$ cat config.mk
export PLATFORM = asap7
export DESIGN_NAME = sum_extend_stage
export DESIGN_NICKNAME = d
export VERILOG_FILES = /design/src/rtl/sum_extend_stage.sv
export SDC_FILE = /design/constraint.sdc
export NUM_CORES = 1
export LEC_CHECK = 0
export BUFFER_PORTS_ARGS = -buffer_cell BUFx2_ASAP7_75t_R
export CORE_UTILIZATION = 25
export CORNER = TC
export CTS_CLUSTER_SIZE = 28
export DETAILED_ROUTE_END_ITERATION = 8
export PLACE_DENSITY = 0.46
export SETUP_SLACK_MARGIN = 20.0
export SLEW_MARGIN = 0
export SYNTH_ARGS = -nofsm -noshare
export SYNTH_HDL_FRONTEND = slang
export SYNTH_SLANG_ARGS = --single-unit
$ cat constraint.sdc
# times in ps, capacitances in fF
create_clock -name clk_i -period 1040 [get_ports clk_i]
set_input_delay 312 -clock clk_i [delete_from_list [all_inputs] [get_ports clk_i]]
set_output_delay 312 -clock clk_i [all_outputs]
set_load 0.5 [all_outputs]
$ cat src/rtl/sum_extend_stage.sv
// sum_extend_stage
//   Adds operand A (AW bits) to operand B (BW bits) after signed or unsigned
//   extension to SW = BW+1 bits. It reports the full sum, the sum truncated
//   to BW bits, and a flag set when truncation changed the value. Each beat
//   may also add its full sum into a saturating ACC_W-bit accumulator.
//   Results queue in a 2-entry in-order buffer with valid/ready on both sides.
//
// Ports
//   clk_i, rst_i            : clock (rising edge), synchronous active-high reset
//   in_valid_i / in_ready_o : input handshake; a beat is accepted when both are 1
//   a_i, b_i                : operands
//   signed_i                : 1 = sign-extend operands and accumulator, 0 = zero-extend
//   acc_en_i                : add this beat's full sum into the accumulator
//   acc_clr_i               : clear the accumulator; with a beat, the beat starts from 0
//   out_valid_o/out_ready_i : output handshake; a result is consumed when both are 1
//   sum_full_o              : SW-bit sum
//   sum_trunc_o             : sum_full_o[BW-1:0]
//   ovf_o                   : truncated sum re-extended differs from the full sum
//   acc_o                   : accumulator value after this beat (snapshot)
//   acc_sat_o               : accumulator clamped on this beat
module sum_extend_stage #(
    parameter int AW    = 15,
    parameter int BW    = 16,
    parameter int ACC_W = 24
) (
    input  logic             clk_i,
    input  logic             rst_i,
    input  logic             in_valid_i,
    output logic             in_ready_o,
    input  logic [AW-1:0]    a_i,
    input  logic [BW-1:0]    b_i,
    input  logic             signed_i,
    input  logic             acc_en_i,
    input  logic             acc_clr_i,
    output logic             out_valid_o,
    input  logic             out_ready_i,
    output logic [BW:0]      sum_full_o,
    output logic [BW-1:0]    sum_trunc_o,
    output logic             ovf_o,
    output logic [ACC_W-1:0] acc_o,
    output logic             acc_sat_o
);

    localparam int SW = BW + 1;

    function automatic logic [SW-1:0] ext_a(input logic [AW-1:0] v, input logic sgn);
        return {{(SW-AW){sgn & v[AW-1]}}, v};
    endfunction

    function automatic logic [SW-1:0] ext_b(input logic [BW-1:0] v, input logic sgn);
        return {sgn & v[BW-1], v};
    endfunction

    // SW is exactly BW+1, so re-extending the truncated sum only changes the
    // value when the top bit disagrees with the extension of bit BW-1.
    function automatic logic trunc_ovf(input logic [SW-1:0] s, input logic sgn);
        return s[SW-1] != (sgn & s[SW-2]);
    endfunction

    // Returns {sat, value}. The base and addend are widened by one bit so the
    // carry/sign of the true result is visible before clamping.
    function automatic logic [ACC_W:0] sat_add(input logic [ACC_W-1:0] base,
                                               input logic [SW-1:0]    s,
                                               input logic             sgn);
        logic [ACC_W:0]   wide_base;
        logic [ACC_W:0]   wide_sum;
        logic [ACC_W:0]   total;
        logic [ACC_W-1:0] val;
        logic             sat;
        wide_base = {sgn & base[ACC_W-1], base};
        wide_sum  = {{(ACC_W+1-SW){sgn & s[SW-1]}}, s};
        total     = wide_base + wide_sum;
        if (!sgn) begin
            sat = total[ACC_W];
            val = sat ? '1 : total[ACC_W-1:0];
        end else begin
            sat = total[ACC_W] ^ total[ACC_W-1];
            if (!sat)
                val = total[ACC_W-1:0];
            else if (total[ACC_W])
                val = {1'b1, {(ACC_W-1){1'b0}}};
            else
                val = {1'b0, {(ACC_W-1){1'b1}}};
        end
        return {sat, val};
    endfunction

    // ---- stage p0: combinational sum and accumulator update for the offered beat
    logic [SW-1:0]    sum_full_p0;
    logic [BW-1:0]    sum_trunc_p0;
    logic             ovf_p0;
    logic [ACC_W-1:0] acc_base_p0;
    logic [ACC_W:0]   acc_res_p0;

    logic [ACC_W-1:0] acc_q;
    logic [1:0]       count;
    logic             rd_ptr;
    logic             wr_ptr;
    logic             accept;
    logic             consume;

    assign sum_full_p0  = ext_a(a_i, signed_i) + ext_b(b_i, signed_i);
    assign sum_trunc_p0 = sum_full_p0[BW-1:0];
    assign ovf_p0       = trunc_ovf(sum_full_p0, signed_i);
    assign acc_base_p0  = acc_clr_i ? '0 : acc_q;
    assign acc_res_p0   = acc_en_i ? sat_add(acc_base_p0, sum_full_p0, signed_i)
                                   : {1'b0, acc_base_p0};

    assign in_ready_o  = (count < 2'd2) & ~rst_i;
    assign out_valid_o = (count != 2'd0);
    assign accept      = in_valid_i & in_ready_o;
    assign consume     = out_valid_o & out_ready_i;

    // ---- stage p1: 2-entry result buffer
    logic [SW-1:0]    full_p1  [2];
    logic [BW-1:0]    trunc_p1 [2];
    logic             ovf_p1   [2];
    logic [ACC_W-1:0] acc_p1   [2];
    logic             sat_p1   [2];

    always_ff @(posedge clk_i) begin
        if (rst_i) begin
            count  <= 2'd0;
            rd_ptr <= 1'b0;
            wr_ptr <= 1'b0;
            acc_q  <= '0;
            for (int i = 0; i < 2; i++) begin
                full_p1[i]  <= '0;
                trunc_p1[i] <= '0;
                ovf_p1[i]   <= 1'b0;
                acc_p1[i]   <= '0;
                sat_p1[i]   <= 1'b0;
            end
        end else begin
            if (accept) begin
                full_p1[wr_ptr]  <= sum_full_p0;
                trunc_p1[wr_ptr] <= sum_trunc_p0;
                ovf_p1[wr_ptr]   <= ovf_p0;
                acc_p1[wr_ptr]   <= acc_res_p0[ACC_W-1:0];
                sat_p1[wr_ptr]   <= acc_res_p0[ACC_W];
                wr_ptr           <= ~wr_ptr;
                acc_q            <= acc_res_p0[ACC_W-1:0];
            end else if (acc_clr_i) begin
                acc_q <= '0;
            end
            if (consume)
                rd_ptr <= ~rd_ptr;
            case ({accept, consume})
                2'b10:   count <= count + 2'd1;
                2'b01:   count <= count - 2'd1;
                default: count <= count;
            endcase
        end
    end

    assign sum_full_o  = full_p1[rd_ptr];
    assign sum_trunc_o = trunc_p1[rd_ptr];
    assign ovf_o       = ovf_p1[rd_ptr];
    assign acc_o       = acc_p1[rd_ptr];
    assign acc_sat_o   = sat_p1[rd_ptr];

endmodule
$ cat asap7_excerpts/config.mk
# Some lines of asap7/config.mk
# The design's config.mk overrides what is set with ?=.
export DONT_USE_CELLS          = *x1p*_ASAP7* *xp*_ASAP7*
export DONT_USE_CELLS          += SDF* ICG*
export PLACE_DENSITY ?= 0.60
export MIN_ROUTING_LAYER       ?= M2
export MIN_CLK_ROUTING_LAYER   ?= M4
export MAX_ROUTING_LAYER       ?= M7
$ cat asap7_excerpts/tech.lef
# Some lines of asap7/lef/asap7_tech_1x_201209.lef
LAYER M2
  TYPE ROUTING ;
  DIRECTION HORIZONTAL ;
  WIDTH 0.018 ;
  PITCH 0.045 0.036 ;
END M2
LAYER M3
  TYPE ROUTING ;
  DIRECTION VERTICAL ;
  PITCH 0.036 ;
  WIDTH 0.018 ;
END M3
LAYER M4
  TYPE ROUTING ;
  DIRECTION HORIZONTAL ;
  PITCH 0.048 ;
  WIDTH 0.024 ;
END M4
LAYER M5
  TYPE ROUTING ;
  DIRECTION VERTICAL ;
  PITCH 0.048 ;
  WIDTH 0.024 ;
END M5
LAYER M6
  TYPE ROUTING ;
  DIRECTION HORIZONTAL ;
  PITCH 0.064 ;
  WIDTH 0.032 ;
END M6
LAYER M7
  TYPE ROUTING ;
  DIRECTION VERTICAL ;
  PITCH 0.064 ;
  WIDTH 0.032 ;
  TYPE ROUTING ;
  DIRECTION VERTICAL ;
END M7
# Some lines of asap7/lef/asap7sc7p5t_28_R_1x_220121a.lef
SITE asap7sc7p5t
  CLASS CORE ;
  SIZE 0.054 BY 0.270 ;
END asap7sc7p5t
$ cat asap7_excerpts/setRC.tcl
# Some lines of asap7/setRC.tcl
# Resistance in kohm and capacitance in fF, per um of wire. Final timing uses extracted values instead.
set_layer_rc -layer M2 -resistance 4.62311E-02 -capacitance 1.84542E-01
set_layer_rc -layer M3 -resistance 3.63251E-02 -capacitance 1.53955E-01
set_layer_rc -layer M4 -resistance 2.03083E-02 -capacitance 1.89434E-01
set_layer_rc -layer M5 -resistance 1.93005E-02 -capacitance 1.71593E-01
set_layer_rc -layer M6 -resistance 1.18619E-02 -capacitance 1.76146E-01
set_layer_rc -layer M7 -resistance 1.25311E-02 -capacitance 1.47030E-01
set_wire_rc -signal -resistance 3.23151E-02 -capacitance 1.73323E-01
set_wire_rc -clock -resistance 5.13971E-02 -capacitance 1.44549E-01
$ cat asap7_excerpts/cells.lib
/* Parts of the Liberty data used for synthesis and timing (excerpt, values as in the source).
   Cells: for some kinds of gate, the type with the most total area after synthesis of run 1. Some
   cells of the worst setup path after synthesis of run 1 are included. Some of that path's arcs
   have their delay table, in full. Where several tables fit an arc's edges, the slowest sets its
   delay; tables that set no delay on this path are left out. Further tables are examples, with
   their first few index points only. Units and nominal conditions, the same in each file, are given
   once. Other cells, attributes and tables are omitted. */
/* asap7/lib/NLDM/asap7sc7p5t_AO_RVT_TT_nldm_211120.lib.gz */
library (asap7sc7p5t_AO_RVT_TT_nldm_211120) {
  delay_model : table_lookup;
  capacitive_load_unit (1,ff);
  leakage_power_unit : "1pW";
  time_unit : "1ps";
  voltage_unit : "1V";
  nom_temperature : 25;
  nom_voltage : 0.7;
  operating_conditions (PVT_0P7V_25C) {
    process : 1;
    temperature : 25;
    voltage : 0.7;
  }
  cell (AO21x1_ASAP7_75t_R) {
    area : 0.08748;
    leakage_power () {
      value : 121.333;
    }
    pin (Y) {
      direction : output;
      function : "(A1 * A2) + (B)";
    }
    pin (A1) {
      direction : input;
      capacitance : 0.556025;
      rise_capacitance : 0.556025;
      fall_capacitance : 0.547479;
    }
    pin (A2) {
      direction : input;
      capacitance : 0.57002;
      rise_capacitance : 0.57002;
      fall_capacitance : 0.56961;
    }
    pin (B) {
      direction : input;
      capacitance : 0.570737;
      rise_capacitance : 0.56451;
      fall_capacitance : 0.570737;
    }
  }
}
/* asap7/lib/NLDM/asap7sc7p5t_OA_RVT_TT_nldm_211120.lib.gz */
library (asap7sc7p5t_OA_RVT_TT_nldm_211120) {
  cell (OA21x2_ASAP7_75t_R) {
    area : 0.10206;
    leakage_power () {
      value : 177.822;
    }
    pin (Y) {
      direction : output;
      function : "(A1 * B) + (A2 * B)";
    }
    pin (A1) {
      direction : input;
      capacitance : 0.554684;
      rise_capacitance : 0.547145;
      fall_capacitance : 0.554684;
    }
    pin (A2) {
      direction : input;
      capacitance : 0.584891;
      rise_capacitance : 0.583924;
      fall_capacitance : 0.584891;
    }
    pin (B) {
      direction : input;
      capacitance : 0.572654;
      rise_capacitance : 0.572654;
      fall_capacitance : 0.565111;
    }
  }
}
/* asap7/lib/NLDM/asap7sc7p5t_SEQ_RVT_TT_nldm_220123.lib */
library (asap7sc7p5t_SEQ_RVT_TT_nldm_220123) {
  power_lut_template (passive_power_template_7x1) {
    variable_1 : input_transition_time;
  }
  cell (DFFHQNx1_ASAP7_75t_R) {
    area : 0.2916;
    leakage_power () {
      value : 229.737;
    }
    pin (QN) {
      direction : output;
      function : "IQN";
    }
    pin (CLK) {
      direction : input;
      capacitance : 0.474736;
      rise_capacitance : 0.474467;
      fall_capacitance : 0.474736;
      internal_power () {
        when : "(!D * !QN)";
        fall_power (passive_power_template_7x1) {
          index_1 ("5, 10, 20");
          values ( \
            "0.573837, 0.570405, 0.564506" \
          );
        }
      }
    }
    pin (D) {
      direction : input;
      capacitance : 0.558822;
      rise_capacitance : 0.558822;
      fall_capacitance : 0.555706;
    }
    ff (IQN,IQNN) {
      clocked_on : "CLK";
      next_state : "!D";
    }
  }
}
/* asap7/lib/NLDM/asap7sc7p5t_SIMPLE_RVT_TT_nldm_211120.lib.gz */
library (asap7sc7p5t_SIMPLE_RVT_TT_nldm_211120) {
  lu_table_template (delay_template_7x7_x1) {
    variable_1 : input_net_transition;
    variable_2 : total_output_net_capacitance;
  }
  cell (AND3x2_ASAP7_75t_R) {
    area : 0.10206;
    pin (Y) {
      direction : output;
      function : "(A * B * C)";
      timing () {
        related_pin : "B";
        timing_sense : positive_unate;
        timing_type : combinational;
        cell_rise (delay_template_7x7_x1) {
          index_1 ("5, 10, 20, 40, 80, 160, 320");
          index_2 ("1.44, 2.88, 5.76, 11.52, 23.04, 46.08, 92.16");
          values ( \
            "27.904, 32.1262, 39.1463, 51.4735, 74.7174, 120.482, 211.726", \
            "29.0595, 33.2905, 40.3121, 52.6386, 75.8912, 121.662, 212.906", \
            "31.3807, 35.5937, 42.6091, 54.9426, 78.1903, 123.965, 215.21", \
            "35.785, 40.0174, 47.0362, 59.3252, 82.5819, 128.347, 219.592", \
            "42.7308, 47.1305, 54.3106, 66.9038, 90.23, 136.007, 227.258", \
            "52.5649, 57.1398, 64.5052, 77.1534, 100.608, 146.65, 237.858", \
            "66.2112, 71.3897, 79.162, 92.08, 115.594, 161.449, 252.999" \
          );
        }
      }
    }
    pin (A) {
      direction : input;
      capacitance : 0.590458;
      rise_capacitance : 0.589166;
      fall_capacitance : 0.590458;
    }
    pin (B) {
      direction : input;
      capacitance : 0.550805;
      rise_capacitance : 0.550805;
      fall_capacitance : 0.539369;
    }
    pin (C) {
      direction : input;
      capacitance : 0.584114;
      rise_capacitance : 0.584114;
      fall_capacitance : 0.571866;
    }
  }
  cell (FAx1_ASAP7_75t_R) {
    area : 0.20412;
    pin (CON) {
      direction : output;
      function : "(!A * !B) + (!A * !CI) + (!B * !CI)";
      timing () {
        related_pin : "B";
        timing_sense : negative_unate;
        timing_type : combinational;
        when : "(!A * CI)";
        cell_rise (delay_template_7x7_x1) {
          index_1 ("5, 10, 20, 40, 80, 160, 320");
          index_2 ("0.72, 1.44, 2.88, 5.76, 11.52, 23.04, 46.08");
          values ( \
            "20.7294, 26.5292, 37.8687, 60.2859, 104.902, 193.974, 371.953", \
            "22.0323, 27.8644, 39.2851, 61.7625, 106.419, 195.523, 373.518", \
            "25.1712, 31.0582, 42.4856, 65.0766, 109.92, 198.8, 376.758", \
            "31.3969, 37.3889, 48.8179, 71.462, 115.987, 204.983, 383.017", \
            "40.8673, 48.7859, 62.1696, 84.9943, 129.449, 218.753, 396.811", \
            "53.9354, 64.2032, 82.0379, 110.416, 156.685, 245.6, 424.186", \
            "71.8345, 85.1595, 108.977, 146.849, 206.758, 299.772, 477.498" \
          );
        }
      }
    }
    pin (SN) {
      direction : output;
      function : "(A * B * !CI) + (A * !B * CI) + (!A * B * CI) + (!A * !B * !CI)";
    }
    pin (A) {
      direction : input;
      capacitance : 1.82696;
      rise_capacitance : 1.82329;
      fall_capacitance : 1.82696;
    }
    pin (B) {
      direction : input;
      capacitance : 1.99671;
      rise_capacitance : 1.99586;
      fall_capacitance : 1.99671;
    }
    pin (CI) {
      direction : input;
      capacitance : 1.49446;
      rise_capacitance : 1.4923;
      fall_capacitance : 1.49446;
    }
  }
  cell (NAND2x1_ASAP7_75t_R) {
    area : 0.08748;
    leakage_power () {
      value : 91.2355;
    }
    pin (Y) {
      direction : output;
      function : "(!A) + (!B)";
    }
    pin (A) {
      direction : input;
      capacitance : 0.990183;
      rise_capacitance : 0.990183;
      fall_capacitance : 0.953971;
    }
    pin (B) {
      direction : input;
      capacitance : 0.990331;
      rise_capacitance : 0.988843;
      fall_capacitance : 0.990331;
    }
  }
  cell (XNOR2x2_ASAP7_75t_R) {
    area : 0.16038;
    leakage_power () {
      value : 236.537;
    }
    pin (Y) {
      direction : output;
      function : "(A * B) + (!A * !B)";
    }
    pin (A) {
      direction : input;
      capacitance : 0.972655;
      rise_capacitance : 0.968393;
      fall_capacitance : 0.972655;
    }
    pin (B) {
      direction : input;
      capacitance : 0.940348;
      rise_capacitance : 0.940348;
      fall_capacitance : 0.83577;
    }
  }
  cell (XOR2x2_ASAP7_75t_R) {
    area : 0.16038;
    pin (Y) {
      direction : output;
      function : "(A * !B) + (!A * B)";
      timing () {
        related_pin : "A";
        timing_sense : negative_unate;
        timing_type : combinational;
        when : "B";
        cell_rise (delay_template_7x7_x1) {
          index_1 ("5, 10, 20, 40, 80, 160, 320");
          index_2 ("1.44, 2.88, 5.76, 11.52, 23.04, 46.08, 92.16");
          values ( \
            "32.1664, 35.9781, 42.4961, 54.3811, 77.389, 123.055, 214.219", \
            "33.7981, 37.603, 44.1245, 56.008, 79.0165, 124.686, 215.851", \
            "37.0541, 40.8184, 47.3287, 59.2474, 82.2672, 127.932, 219.091", \
            "42.2355, 46.0374, 52.5525, 64.4496, 87.4534, 133.127, 224.293", \
            "49.7168, 53.4988, 60.0022, 71.8853, 94.9062, 140.581, 231.742", \
            "60.4818, 64.2792, 70.7983, 82.6947, 105.759, 151.316, 242.581", \
            "75.8531, 79.6903, 86.2592, 98.2232, 121.258, 166.924, 257.978" \
          );
        }
      }
    }
    pin (A) {
      direction : input;
      capacitance : 0.920837;
      rise_capacitance : 0.839147;
      fall_capacitance : 0.920837;
    }
    pin (B) {
      direction : input;
      capacitance : 0.972031;
      rise_capacitance : 0.972031;
      fall_capacitance : 0.964337;
    }
  }
}
### After elaboration in Yosys (flattened, before gate mapping)

Memories as Yosys holds them, arrays and structs flattened. A register that Yosys moved wholly into a read port is not among the register bits.
Cells that the tools add are included.

* bits in read-only memories: 0
* bits in registers: 28
* latch bits: 0
* memories kept: 5
* bits of input ports: 38
* RAM bits: 118
* word-level logic and storage cells: 75

* mux-type cells: 39
* divide/modulo/power cells: 0
* add/subtract/negate cells: 4
* magnitude comparators: 1
* multipliers: 0
* bitwise logic cells: 12
* shift-type cells: 0
* eq/ne operators: 3
* reductions and logical operators: 7

Memory list
* acc_p1: depth 2, bits a word 24, rd ports 1, clocked after Yosys merged registers in 1, write ports 2, line 118 `logic [ACC_W-1:0] acc_p1 [2];`
* full_p1: depth 2, bits a word 17, rd ports 1, clocked after Yosys merged registers in 1, write ports 2, line 115 `logic [SW-1:0] full_p1 [2];`
* trunc_p1: depth 2, bits a word 16, rd ports 1, clocked after Yosys merged registers in 1, write ports 2, line 116 `logic [BW-1:0] trunc_p1 [2];`
* ovf_p1: depth 2, bits a word 1, rd ports 1, clocked after Yosys merged registers in 1, write ports 2, line 117 `logic ovf_p1 [2];`
* sat_p1: depth 2, bits a word 1, rd ports 1, clocked after Yosys merged registers in 1, write ports 2, line 119 `logic sat_p1 [2];`

Operator list (number)
* two-way mux 24 bit: 7
* two-way mux 1 bit: 28
* adder 25 bit: 1
* two-way mux 25 bit: 1
* OR reduction 24 bit: 1
* adder 17 bit: 1
* two-way mux 17 bit: 1
* OR reduction 17 bit: 1
* two-way mux 16 bit: 1
* OR reduction 16 bit: 1
* AND 1 bit: 8
* one-hot mux 2 bit (2 select lines): 1
* nonzero test 2 bit: 2
* NOT 1 bit: 3
* adder 2 x 1 -> 2 bit, second input constant: 1
* == test 2 x 1 -> 1 bit, second input constant: 1
* == test 2 bit, second input constant: 1
* less-than comparator 2 bit, second input constant: 1
* OR reduction 1 bit: 2
* subtractor 2 x 1 -> 2 bit, second input constant: 1
* inequality test 1 bit: 1
* bitwise XOR 1 bit: 1

### Logic depth before layout (Yosys ltp)

Gate-level depths: netlist of run 1.

* depth after elaboration: 9
* depth in mapped cells: 23
* mapped depth without buffers: 18

### Worst setup path before layout of run 1

No wires, ideal clock.

* kind: input to register
* from: in acc_clr_i
* to: reg acc_q[20]
* stages on the path: 23
* arrival: 966.1 ps
* path buffers: 7
* path slack: 53.8 ps
* cell sequence: BUFx2 > BUFx4f > BUFx3 > BUFx3 > BUFx4f > NOR2x1 > INVx1 > FAx1 > FAx1 > INVx1 > MAJx2 > MAJx2 > AO221x1 > AO32x1 > AO32x1 > AO21x2 > AO21x1 > XOR2x2 > OR3x1 > BUFx6f > BUFx12f > AND3x2 > OA211x2

* longest elaborated chain between the ends: 8

RTL lines
* start, declared: line 34 `input logic acc_clr_i,`
* two-way mux 24 bit *
* AND 1 bit: line 70 `wide_base = {sgn & base[ACC_W-1], base};`
* adder 25 bit: line 72 `total = wide_base + wide_sum;`
* two-way mux 24 bit or bitwise XOR 1 bit (tied branches): line 80, 77
* two-way mux 24 bit: line 78 `if (!sat)`
* two-way mux 24 bit: line 73 `if (!sgn) begin`
* two-way mux 25 bit: line 106 `assign acc_res_p0 = acc_en_i ? sat_add(acc_base_p0, sum_full_p0, signed_i)`
* two-way mux 24 bit *: line 135 `if (accept) begin`
* end signal, assigned: line 142 `acc_q <= acc_res_p0[ACC_W-1:0];`
* end, declared: line 95 `logic [ACC_W-1:0] acc_q;`

Every way passes the cells marked *; elsewhere a longest branch is shown, timed or not.
A chain may end at the register's enable or synchronous reset.

### The excerpt's cells in the synthesized netlist of run 1

Instances and area
* DFFHQNx1: number 115, total area 33.534 um2
* OA21x2: number 106, total area 10.818 um2
* XNOR2x2: number 55, total area 8.821 um2
* NAND2x1: number 83, total area 7.261 um2
* AO21x1: number 77, total area 6.736 um2
* XOR2x2: number 17, total area 2.726 um2
* FAx1: number 3, total area 0.612 um2
* AND3x2: number 1, total area 0.102 um2
* types not in the excerpt (46): number 650, total area 65.770 um2
* all cells: number 1107, total area 136.381 um2

### Cell delays on the worst setup path before layout of run 1

No wires, ideal clock.

* kind: input to register
* input arrival: 312.0 ps

Arc by arc
* BUFx2: pins A to Y, edge in and out rise to rise, slew at the input 0.0 ps, load 5.62 fF, arc delay 24.4 ps, arrival at the output 336.4 ps
* BUFx4f: pins A to Y, edge in and out rise to rise, slew at the input 28.3 ps, load 8.79 fF, arc delay 30.1 ps, arrival at the output 366.5 ps
* BUFx3: pins A to Y, edge in and out rise to rise, slew at the input 23.6 ps, load 8.32 fF, arc delay 31.4 ps, arrival at the output 397.9 ps
* BUFx3: pins A to Y, edge in and out rise to rise, slew at the input 28.5 ps, load 8.29 fF, arc delay 32.7 ps, arrival at the output 430.6 ps
* BUFx4f: pins A to Y, edge in and out rise to rise, slew at the input 28.5 ps, load 7.34 fF, arc delay 28.6 ps, arrival at the output 459.2 ps
* NOR2x1: pins B to Y, edge in and out rise to fall, slew at the input 20.5 ps, load 2.36 fF, arc delay 18.2 ps, arrival at the output 477.4 ps
* INVx1: pins A to Y, edge in and out fall to rise, slew at the input 23.0 ps, load 2.00 fF, arc delay 18.5 ps, arrival at the output 495.8 ps
* FAx1: pins B to CON, edge in and out rise to fall, slew at the input 22.9 ps, load 2.62 fF, arc delay 32.6 ps, arrival at the output 528.4 ps
* FAx1: pins B to CON, edge in and out fall to rise, slew at the input 60.5 ps, load 1.59 fF, arc delay 44.5 ps, arrival at the output 572.9 ps
* INVx1: pins A to Y, edge in and out rise to fall, slew at the input 56.0 ps, load 0.60 fF, arc delay 14.0 ps, arrival at the output 586.9 ps
* MAJx2: pins A to Y, edge in and out fall to fall, slew at the input 15.9 ps, load 0.96 fF, arc delay 28.0 ps, arrival at the output 614.9 ps
* MAJx2: pins C to Y, edge in and out fall to fall, slew at the input 10.7 ps, load 2.24 fF, arc delay 30.9 ps, arrival at the output 645.8 ps
* AO221x1: pins B1 to Y, edge in and out fall to fall, slew at the input 15.0 ps, load 1.34 fF, arc delay 32.6 ps, arrival at the output 678.3 ps
* AO32x1: pins A1 to Y, edge in and out fall to fall, slew at the input 16.4 ps, load 0.50 fF, arc delay 28.5 ps, arrival at the output 706.8 ps
* AO32x1: pins A1 to Y, edge in and out fall to fall, slew at the input 10.5 ps, load 0.55 fF, arc delay 27.3 ps, arrival at the output 734.0 ps
* AO21x2: pins A1 to Y, edge in and out fall to fall, slew at the input 10.8 ps, load 3.76 fF, arc delay 31.2 ps, arrival at the output 765.3 ps
* AO21x1: pins A2 to Y, edge in and out fall to fall, slew at the input 19.0 ps, load 2.80 fF, arc delay 31.0 ps, arrival at the output 796.2 ps
* XOR2x2: pins A to Y, edge in and out fall to rise, slew at the input 23.1 ps, load 5.76 fF, arc delay 48.2 ps, arrival at the output 844.4 ps
* OR3x1: pins B to Y, edge in and out rise to rise, slew at the input 30.9 ps, load 1.20 fF, arc delay 22.9 ps, arrival at the output 867.3 ps
* BUFx6f: pins A to Y, edge in and out rise to rise, slew at the input 14.9 ps, load 7.47 fF, arc delay 21.7 ps, arrival at the output 889.0 ps
* BUFx12f: pins A to Y, edge in and out rise to rise, slew at the input 15.3 ps, load 9.83 fF, arc delay 20.5 ps, arrival at the output 909.5 ps
* AND3x2: pins B to Y, edge in and out rise to rise, slew at the input 12.7 ps, load 1.58 fF, arc delay 30.1 ps, arrival at the output 939.6 ps
* OA211x2: pins A1 to Y, edge in and out rise to rise, slew at the input 15.2 ps, load 0.56 fF, arc delay 26.5 ps, arrival at the output 966.1 ps

* arrival: 966.1 ps
* data required time: 1019.9 ps
* path slack: 53.8 ps

==> results.cfg, run 1 <==
[status]
run_status = complete, no violations

[detailed_routing]
dr.first_iter.drc_count = 243
m4_length_um = 192
routedWlPerCell_um = 2.61
wirelength_m2_um = 1620
final_antenna_net_count = 0
route.vias.total = 10200
postRouteWirelength_um = 3470
via_count_normalized_by_instance_count = 7.68
drt_first_pass_iters = 4
drt_drc_violations_left = 0
dr_wl_m3_um = 1580

[sta]
rsz0062_at_grt = false
maxClockFrequency_ghz = 1.04
hold_violations = 0
timing.final.max_slew_violations = 0
worst_pin_slew_ps = 241
number_of_setup_violations_in_the_final_report = 0
crit_share_post_route = 0.925
totalNegativeSetupSlack_ps = 0
worst_clock_skew_ps = 10.5
postLayoutSetupSlackWorst_ps = 78.2
min_period_ps = 962
worst_slew_margin_rel = 0.247

[yosys]
avg_synthesized_cell_area_um2 = 0.123
synthDistinctLibCells = 54
synth.most_common_cell = DFFHQNx1
synth.yosys.seq_area_share = 0.246
total_of_flip_flops_plus_latches_after_synthesis = 115
netlist.area_leader.share = 0.246
synth.top_cells.by_area = DFFHQNx1 (25%), OA21x2 (7.9%), XNOR2x2 (6.5%)
syn_nets = 1148
synth.top_cells.by_count = DFFHQNx1 (115), OA21x2 (106), INVx1 (93), NAND2x1 (83), AO21x1 (77)
post-synth-top-area-cell = DFFHQNx1
synth_warnings = 1
asyncSetResetFlopFracSynth = 0
syn_area_um2 = 136
synth_ff_type = DFFHQNx1
synthesis.instances = 1107

[layout]
multi_input_comb_area_um2 = 91.3
layout.area.seq_um2 = 33.6
final_nets = 1187
syn2layout_area_growth_pct = 9.11
fillers = 2487
n_antenna_cell = 0
proportion_of_layout_cells_with_a_drive_suffix_above_1 = 0.427

[clocking]
cts_hold_bufs = 0
cts-root-buf = BUFx8
cts_setup_buffers = 0
ctsHtreeMaxLevel = 4
clk_transition_reported_paths_ps = 11
cts-buffers-inserted = 17
ctsResizeCount = 0
cts_tree = built
clock_tree.buffer_depth = 2
cts_sinks = 115
clk-insertion-delay-late_ps = 81

[worst_setup_path]
worstPathArrival_ps = 1024
cp_max_fo = 26
critical_path.startpoint_type = primary input
crit_path_top_delay_cell = FAx1
crit_path_max_incr_delay_ps = 117
timing.critical_path.to_type = flip-flop
timing.critical_path.required_ps = 1103
cp_top_family = compound AO/OA/AOI/OAI gates
worstPathBufferInverterCount = 2
type_of_the_worst_setup_path = primary input to flip-flop
worstPathCellList = BUFx2, AND2x2, FAx1, FAx1, FAx1, INVx1, MAJx2, MAJx2, AO221x1, AO32x1, AO32x1, AO21x2, AO21x1, AO221x2, OR3x1, OA211x2, AO32x1

[die]
pin_count = 99
vertical_die_dimension_um = 25.4
initial_utilization = 0.252
die_area_um2 = 643
fp-row-count = 86
fp.dieW_um = 25.4
core_region_area_um2 = 542

[place]
number_of_buffers_inserted_by_port_buffering = 98
routabilityCongestion = 0.580
hpwl_um = 2600
place_worst_setup_slack_ps = 9.76

[pwr]
power_density_mw_per_mm2 = 3460
peakVddDrop_v = 0.00145
leakage_nw = 131

[global_route]
global_route.usage.total = 0.0643
grt_pass1_wl_um = 5150
first_global_vias = 8807
grt_overflow_total = 0
grt_start_max_net_pins = 66

[worst_hold_path]
worstHoldPathType = flip-flop to flip-flop

[flow_run]
maxCapViolations = 0
power by group:
part           internal, mW  total, mW  switching [mW]  leakage, nW
sequential            0.148      0.156         0.00853         25.7
clock                 0.126      0.189          0.0635         9.92
combinational        0.0840      0.170          0.0856         95.5
total                 0.357      0.515           0.158          131
registers in the layout, indices dropped and copies added (netlist names), named ones only:
signal    count
ovf_p1        2
trunc_p1     15
rd_ptr        1
wr_ptr        1
count         2
acc_p1       48
sat_p1        2
full_p1      19
acc_q        24
final cells by class:
type	count	share of cell area
Clock buffer	26	0.0427
Inverter	94	0.0278
Multi-Input combinational cell	809	0.614
Clock inverter	3	0.00147
Sequential cell	115	0.226
Tap cell	172	0.0337
Timing Repair Buffer	109	0.0549
cells in the final DEF (no fill, tap or decap), types with 8 or more instances in the layout:
cell type,n
AND3x1,43
INVx1,92
XNOR2x2,55
XOR2x2,17
OR4x1,10
OAI21x1,51
NAND3x1,8
OA21x2,106
AO221x1,8
DFFHQNx1,114
AOI21x1,10
OA211x2,29
AO31x2,21
AO32x1,41
BUFx3,10
NAND2x1,83
BUFx2,100
AO21x1,77
AND4x1,9
MAJx2,23
NOR2x1,34
OR3x1,56
BUFx16f,16
OR2x2,31
AND2x2,41
stage by stage:
stage               utilization  instance area, um2  power [mW]  cells  hold slack [ps]
floorplan                     -                 136       0.300   1107             61.3
global placement          0.263                 142       0.330   1299             63.0
detailed placement        0.263                 142       0.330   1299             62.6
CTS                       0.275                 149       0.518   1328             63.3
global route              0.275                 149       0.532   1328             66.2
finish                    0.275                 149       0.515   1328             63.6
path summary, 6_finish.rpt:
check | start | to | slack (ps) | cells past startpoint
max | b_i[0] | acc_p1[0][21] | 78 | 17
min reg2reg | trunc_p1[1][13] | trunc_p1[1][13] | 64 | 2
min | trunc_p1[1][13] | trunc_p1[1][13] | 64 | 2
max reg2reg | acc_q[1] | acc_p1[0][21] | 402 | 16
per-layer routing:
metal  up-vias  GRT usage  part of all wire
M7           -          0                 0
M6           0          0                 0
M5           0     0.0149             0.022
M4          72     0.0137             0.055
M3         421      0.120              0.46
M2        5742      0.165              0.47
M1        3969          -                 -
worst min-delay path, stage by stage (launching register included):
cell,delay (ps)
DFFHQNx1,50
OR3x1,18
OAI21x1,7
cell families after synthesis:
kind of cell	Yosys count	synth area share
buffers and inverters	183	0.0843
DFF	115	0.246
adders and majority gates	27	0.0277
xor gates and xnor gates	76	0.0898
AOI/OAI and AO/OA	374	0.326
and+or+nand+nor	332	0.227
(Power assumes the default switching activity.)
==> run 2, diff against run 1 <==
--- a/config.mk
+++ b/config.mk
@@ -6,4 +6,5 @@
 export NUM_CORES = 1
 export LEC_CHECK = 0
+export ABC_AREA = 1
 export BUFFER_PORTS_ARGS = -buffer_cell BUFx2_ASAP7_75t_R
 export CORE_UTILIZATION = 25
--- a/constraint.sdc
+++ b/constraint.sdc
@@ -3,3 +3,3 @@
 set_input_delay 312 -clock clk_i [delete_from_list [all_inputs] [get_ports clk_i]]
 set_output_delay 312 -clock clk_i [all_outputs]
-set_load 0.5 [all_outputs]
+set_load 2 [all_outputs]
==> results.cfg, run 2 <==
[pwr]
leakage_nw = 123
peakVddDrop_v = 0.00146
power_density_mw_per_mm2 = 3510
internal_power_uw = 339
seq_power_share = 0.291
sw_share = 0.347
switchingPower_uw = 180
design_power_total_uw = 519
power.clock.fraction = 0.403
power.share.combinational = 0.306

[clocking]
clk_transition_reported_paths_ps = 12
cts_tree = built
clk-insertion-delay-late_ps = 80
cts_hold_bufs = 0
cts_setup_buffers = 0
cts_sinks = 115
cts-root-buf = BUFx8
ctsHtreeMaxLevel = 4
clock_tree.buffer_depth = 2
cts-buffers-inserted = 17
ctsResizeCount = 0

[detailed_routing]
final_antenna_net_count = 0
dr.first_iter.drc_count = 141
route.vias.total = 9535
routedWlPerCell_um = 2.40
via_count_normalized_by_instance_count = 6.87
postRouteWirelength_um = 3330
drt_first_pass_iters = 4
drt_drc_violations_left = 0

[layout]
largest_register_ffs = 48
syn2layout_area_growth_pct = 11.6
reg_top3 = acc_p1 x48, acc_q x24, full_p1 x19
largest_register_by_flop_count = acc_p1
final_nets = 1246
proportion_of_layout_cells_with_a_drive_suffix_above_1 = 0.223
n_antenna_cell = 0
layout.cells.most_common_list = NAND2x1 (150), NOR2x1 (150), INVx1 (147)

[worst_setup_path]
timing.critical_path.required_ps = 1093
type_of_the_worst_setup_path = primary input to flip-flop
crit_path_max_incr_delay_ps = 63
timing.critical_path.mode_cell = OAI21x1
worstPathBufferInverterCount = 3
crit_path_top_delay_cell = XOR2x2
worstPathCellList = BUFx2, NAND2x1, INVx1, FAx1, AOI21x1, OAI21x1, NOR2x1, OAI21x1, NOR2x1, OAI21x1, AOI21x1, XOR2x2, NOR2x1, NAND2x1, NOR2x1, NAND2x1, NAND2x1, XOR2x2, AOI21x1, OAI21x1, BUFx3, OAI21x1, OAI21x1
critical_path.startpoint_type = primary input
timing.critical_path.to_type = flip-flop
cp_max_fo = 18
worstPathArrival_ps = 951
cp_top_family = compound AO/OA/AOI/OAI gates

[global_route]
gr-max-usage-layer = M2
gr-usage-m4 = 0.0156
grt_pass1_wl_um = 5020
global_route.usage.total = 0.0658
grt_start_max_net_pins = 50
first_global_vias = 8833
grtUsagem3 = 0.134
global_route.usage.m2 = 0.153
grt_overflow_total = 0

[place]
number_of_buffers_inserted_by_port_buffering = 98
routabilityCongestion = 0.560
hpwl_um = 2560

[sta]
rsz0062_at_grt = false
crit_share_post_route = 0.864
worst_slew_margin_rel = 0.256
worst_pin_slew_ps = 238
maxClockFrequency_ghz = 1.11
worst_clock_skew_ps = 8.16
timing.final.max_slew_violations = 0
min_period_ps = 899
number_of_setup_violations_in_the_final_report = 0
totalNegativeSetupSlack_ps = 0
hold_violations = 0

[yosys]
netlist.area_leader.share = 0.253
synthesis.instances = 1142
synth_warnings = 1
syn_nets = 1183
synth.yosys.seq_area_share = 0.253
total_of_flip_flops_plus_latches_after_synthesis = 115
asyncSetResetFlopFracSynth = 0
synth.top_cells.by_area = DFFHQNx1 (25%), OAI21x1 (12%), NAND2x1 (9.9%)
syn_area_um2 = 133
post-synth-top-area-cell = DFFHQNx1
avg_synthesized_cell_area_um2 = 0.116
synthDistinctLibCells = 30
synth.top_cells.by_count = NAND2x1 (150), NOR2x1 (150), INVx1 (147), OAI21x1 (139), DFFHQNx1 (115)
synth_ff_type = DFFHQNx1

[flow_run]
maxCapViolations = 0

[die]
initial_utilization = 0.251
core_region_area_um2 = 528
vertical_die_dimension_um = 25.0
die_area_um2 = 627
fp-row-count = 85
fp.dieW_um = 25.0
pin_count = 99

[worst_hold_path]
worstHoldPathType = flip-flop to flip-flop

[status]
run_status = complete, no violations
run 2: logic make-up (layout without fill, tap and decap cells):
kind of cell               count (synthesis)  after routing  synth area share
AOI/OAI and AO/OA                        375            375             0.317
and+or+nand+nor                          362            362             0.250
buffers and inverters                    215            291            0.0898
xor gates and xnor gates                  66             66            0.0798
DFF                                      115            115             0.253
adders and majority gates                  9              9            0.0106
run 2: metal layers:
layer / wire length (um) / share of wire / vias to the layer above
M2: 1430 / 0.43 / 5355
M3: 1650 / 0.49 / 291
M1: - / - / 3812
M5: 94 / 0.028 / 2
M6: 0 / 0 / 0
M7: 0 / 0 / -
M4: 165 / 0.050 / 75
run 2: path summary, 6_finish.rpt:
| kind | cells after the start | slack, ps | endpoint | start |
|---|---|---|---|---|
| max | 23 | 141 | acc_p1[1][15] | a_i[0] |
| min | 1 | 52 | full_p1[0][1] | full_p1[0][1] |
| max reg2reg | 19 | 490 | acc_p1[1][15] | acc_q[1] |
| min reg2reg | 1 | 52 | full_p1[0][1] | full_p1[0][1] |
run 2: cell type report:
cell class	instances	area [um2]
inverters	150	6.60
multi-input cells	812	87.2
repair buffers	109	8.11
clock buffers	20	6.30
fillers	2470	380
clock inverters	12	1.31
flip-flops and latches	115	33.6
well taps	170	4.96
run 2: per-stage QoR:
| step | hold slack (ps) | area, um2 | worst slack [ps] | util | cells |
|---|---|---|---|---|---|
| final | 52.2 | 148 | 141 | 0.280 | 1388 |
| after global routing | 53.6 | 148 | 115 | 0.280 | 1388 |
| after CTS | 51.9 | 148 | 146 | 0.280 | 1388 |
| after detailed placement | 51.9 | 140 | 72.0 | 0.266 | 1356 |
| after global placement | 52.6 | 140 | 71.5 | 0.266 | 1356 |
| after floorplan | 50.0 | 133 | 204 | - | 1142 |
run 2: power groups by stage:
| stage | clock network [mW] | registers (mW) | logic, mW |
|---|---|---|---|
| detailed placement | 0 | 0.155 | 0.161 |
| finish | 0.209 | 0.151 | 0.159 |
| global placement | 0 | 0.155 | 0.160 |
| global route | 0.216 | 0.152 | 0.168 |
| floorplan | 0 | 0.153 | 0.137 |
| CTS | 0.211 | 0.151 | 0.161 |
==> run 3, diff against run 2 <==
- CORE_UTILIZATION: 25 -> 31
- CTS_CLUSTER_SIZE: 28 -> 20
- PLACE_DENSITY: 0.46 -> 0.53
==> results.cfg, run 3 (synthesized netlist as in run 2, its figures left out) <==
[layout]
largest_register_by_flop_count = acc_p1
syn2layout_area_growth_pct = 9.98
n_antenna_cell = 0
reg_top3 = acc_p1 x48, acc_q x24, full_p1 x19
final_nets = 1247
layout.cells.most_common_list = NAND2x1 (150), NOR2x1 (150), INVx1 (147)
proportion_of_layout_cells_with_a_drive_suffix_above_1 = 0.223
number_of_cells_in_the_finished_layout_apart_from_fillers = 1370
largest_register_ffs = 48

[clocking]
cts_setup_buffers = 0
clk-insertion-delay-late_ps = 89
ctsResizeCount = 0
cts_sinks = 115
cts_hold_bufs = 0
ctsHtreeMaxLevel = 4
clock_tree.buffer_depth = 2
cts_tree = built
cts-root-buf = BUFx4
clk_transition_reported_paths_ps = 14
cts-buffers-inserted = 17

[pwr]
design_power_total_uw = 480
peakVddDrop_v = 0.000981
sw_share = 0.341
seq_power_share = 0.315
leakage_nw = 121
power_density_mw_per_mm2 = 3290
power.share.combinational = 0.329
switchingPower_uw = 163
internal_power_uw = 316
power.clock.fraction = 0.356

[worst_hold_path]
holdPathStages = 1
hold_end = full_p1[0][1]
worstHoldPathType = flip-flop to flip-flop
hold_start = full_p1[0][1]

[sta]
number_of_setup_violations_in_the_final_report = 0
hold_violations = 0
min_period_ps = 877
postLayoutSetupSlackWorst_ps = 163
maxClockFrequency_ghz = 1.14
worst_slew_margin_rel = 0.295
totalNegativeSetupSlack_ps = 0
worst_clock_skew_ps = 10.6
timing.final.max_slew_violations = 0
worst_pin_slew_ps = 225
crit_share_post_route = 0.844
rsz0062_at_grt = false

[die]
fp.dieW_um = 22.7
pin_count = 99
initial_utilization = 0.313
core_region_area_um2 = 423
fp-row-count = 76
vertical_die_dimension_um = 22.7
die_area_um2 = 515

[detailed_routing]
drt_first_pass_iters = 4
via_count_normalized_by_instance_count = 6.93
final_antenna_net_count = 0
routedWlPerCell_um = 2.27
dr.first_iter.drc_count = 172
route.vias.total = 9492
postRouteWirelength_um = 3110
drt_drc_violations_left = 0

[status]
run_status = complete, no violations

[place]
post-place-cells = 1339
place_worst_setup_slack_ps = 83.0
number_of_buffers_inserted_by_port_buffering = 98
hpwl_um = 2380
routabilityCongestion = 0.584

[global_route]
global_route.usage.total = 0.0748
grt_overflow_total = 0
first_global_vias = 9018
grt_start_max_net_pins = 57
grt_pass1_wl_um = 4810

[worst_setup_path]
type_of_the_worst_setup_path = primary input to flip-flop
timing.critical_path.to_type = flip-flop
r2r_cells = 18
crit_start = a_i[0]
timing.critical_path.required_ps = 1110
ff2ff_setup_slack_ps = 500
reg2reg_from = acc_q[0]
cp_max_fo = 20
critical_path.startpoint_type = primary input
worstPathArrival_ps = 948
r2r_end = acc_p1[0][3]

[flow_run]
maxCapViolations = 0
## run 3: changes by cell type in the layout (fill, tap and decap cells not counted), sizes merged
cell | previous run | this run
BUF | 129 | 138
CKINVDC | 1 | 0
INV | 161 | 153
## run 3: critical path, stage by stage
cell and delay [ps]:
BUFx2 18, NAND2x1 17, INVx1 14, FAx1 36, AOI21x1 20, OAI21x1 30, OAI21x1 32, NAND2x1 27
NAND3x1 20, AOI21x1 76, INVx1 53, MAJx2 44, OAI21x1 18, AOI21x1 18, NAND3x1 25, NAND2x2 17
XOR2x2 87, AOI21x1 25, OAI21x1 27, AOI21x1 14
## run 3: how the worst max path moves through the flow
stage / to / slack (ps) / cells past startpoint
after floorplan: acc_p1[0][4] / 204 / 20
after global placement: acc_p1[0][22] / 89 / 20
after detailed placement: acc_p1[0][17] / 83 / 20
after CTS: acc_q[17] / 161 / 20
after global routing: acc_p1[1][1] / 137 / 20
final: acc_q[17] / 163 / 20
## run 3: per-stage QoR
step | utilization | cell area (um2) | hold WS [ps]
2_1_floorplan | - | 133 | 50.0
3_3_place_gp | 0.331 | 140 | 52.0
3_5_place_dp | 0.331 | 140 | 52.4
4_1_cts | 0.345 | 146 | 52.3
5_1_grt | 0.345 | 146 | 54.0
6_report | 0.345 | 146 | 51.7
## run 3: layout make-up
cell class / count / area, um2
tap: 152 / 4.43
fill: 2116 / 277
multi-input combinational: 812 / 87.2
clock inverter: 3 / 0.248
timing repair buffer: 110 / 8.19
inverter: 150 / 6.60
clock buffer: 28 / 5.64
sequential: 115 / 33.6
## run 3: metal layers
metal / up-vias / wire, um / part of all wire / global-route usage
M3: 352 / 1540 / 0.50 / 0.155
M4: 83 / 168 / 0.054 / 0.0197
M1: 3811 / - / - / -
M7: - / 0 / 0 / 0
M2: 5244 / 1290 / 0.41 / 0.169
M6: 0 / 0 / 0 / 0
M5: 2 / 108 / 0.035 / 0.0181
## run 3: power groups by stage
stage	Combinational [mW]	Sequential, mW	Clock [mW]
after floorplan	0.137	0.153	0
after global placement	0.158	0.155	0
after detailed placement	0.159	0.155	0
after CTS	0.159	0.151	0.172
after global routing	0.166	0.151	0.177
final	0.158	0.151	0.171
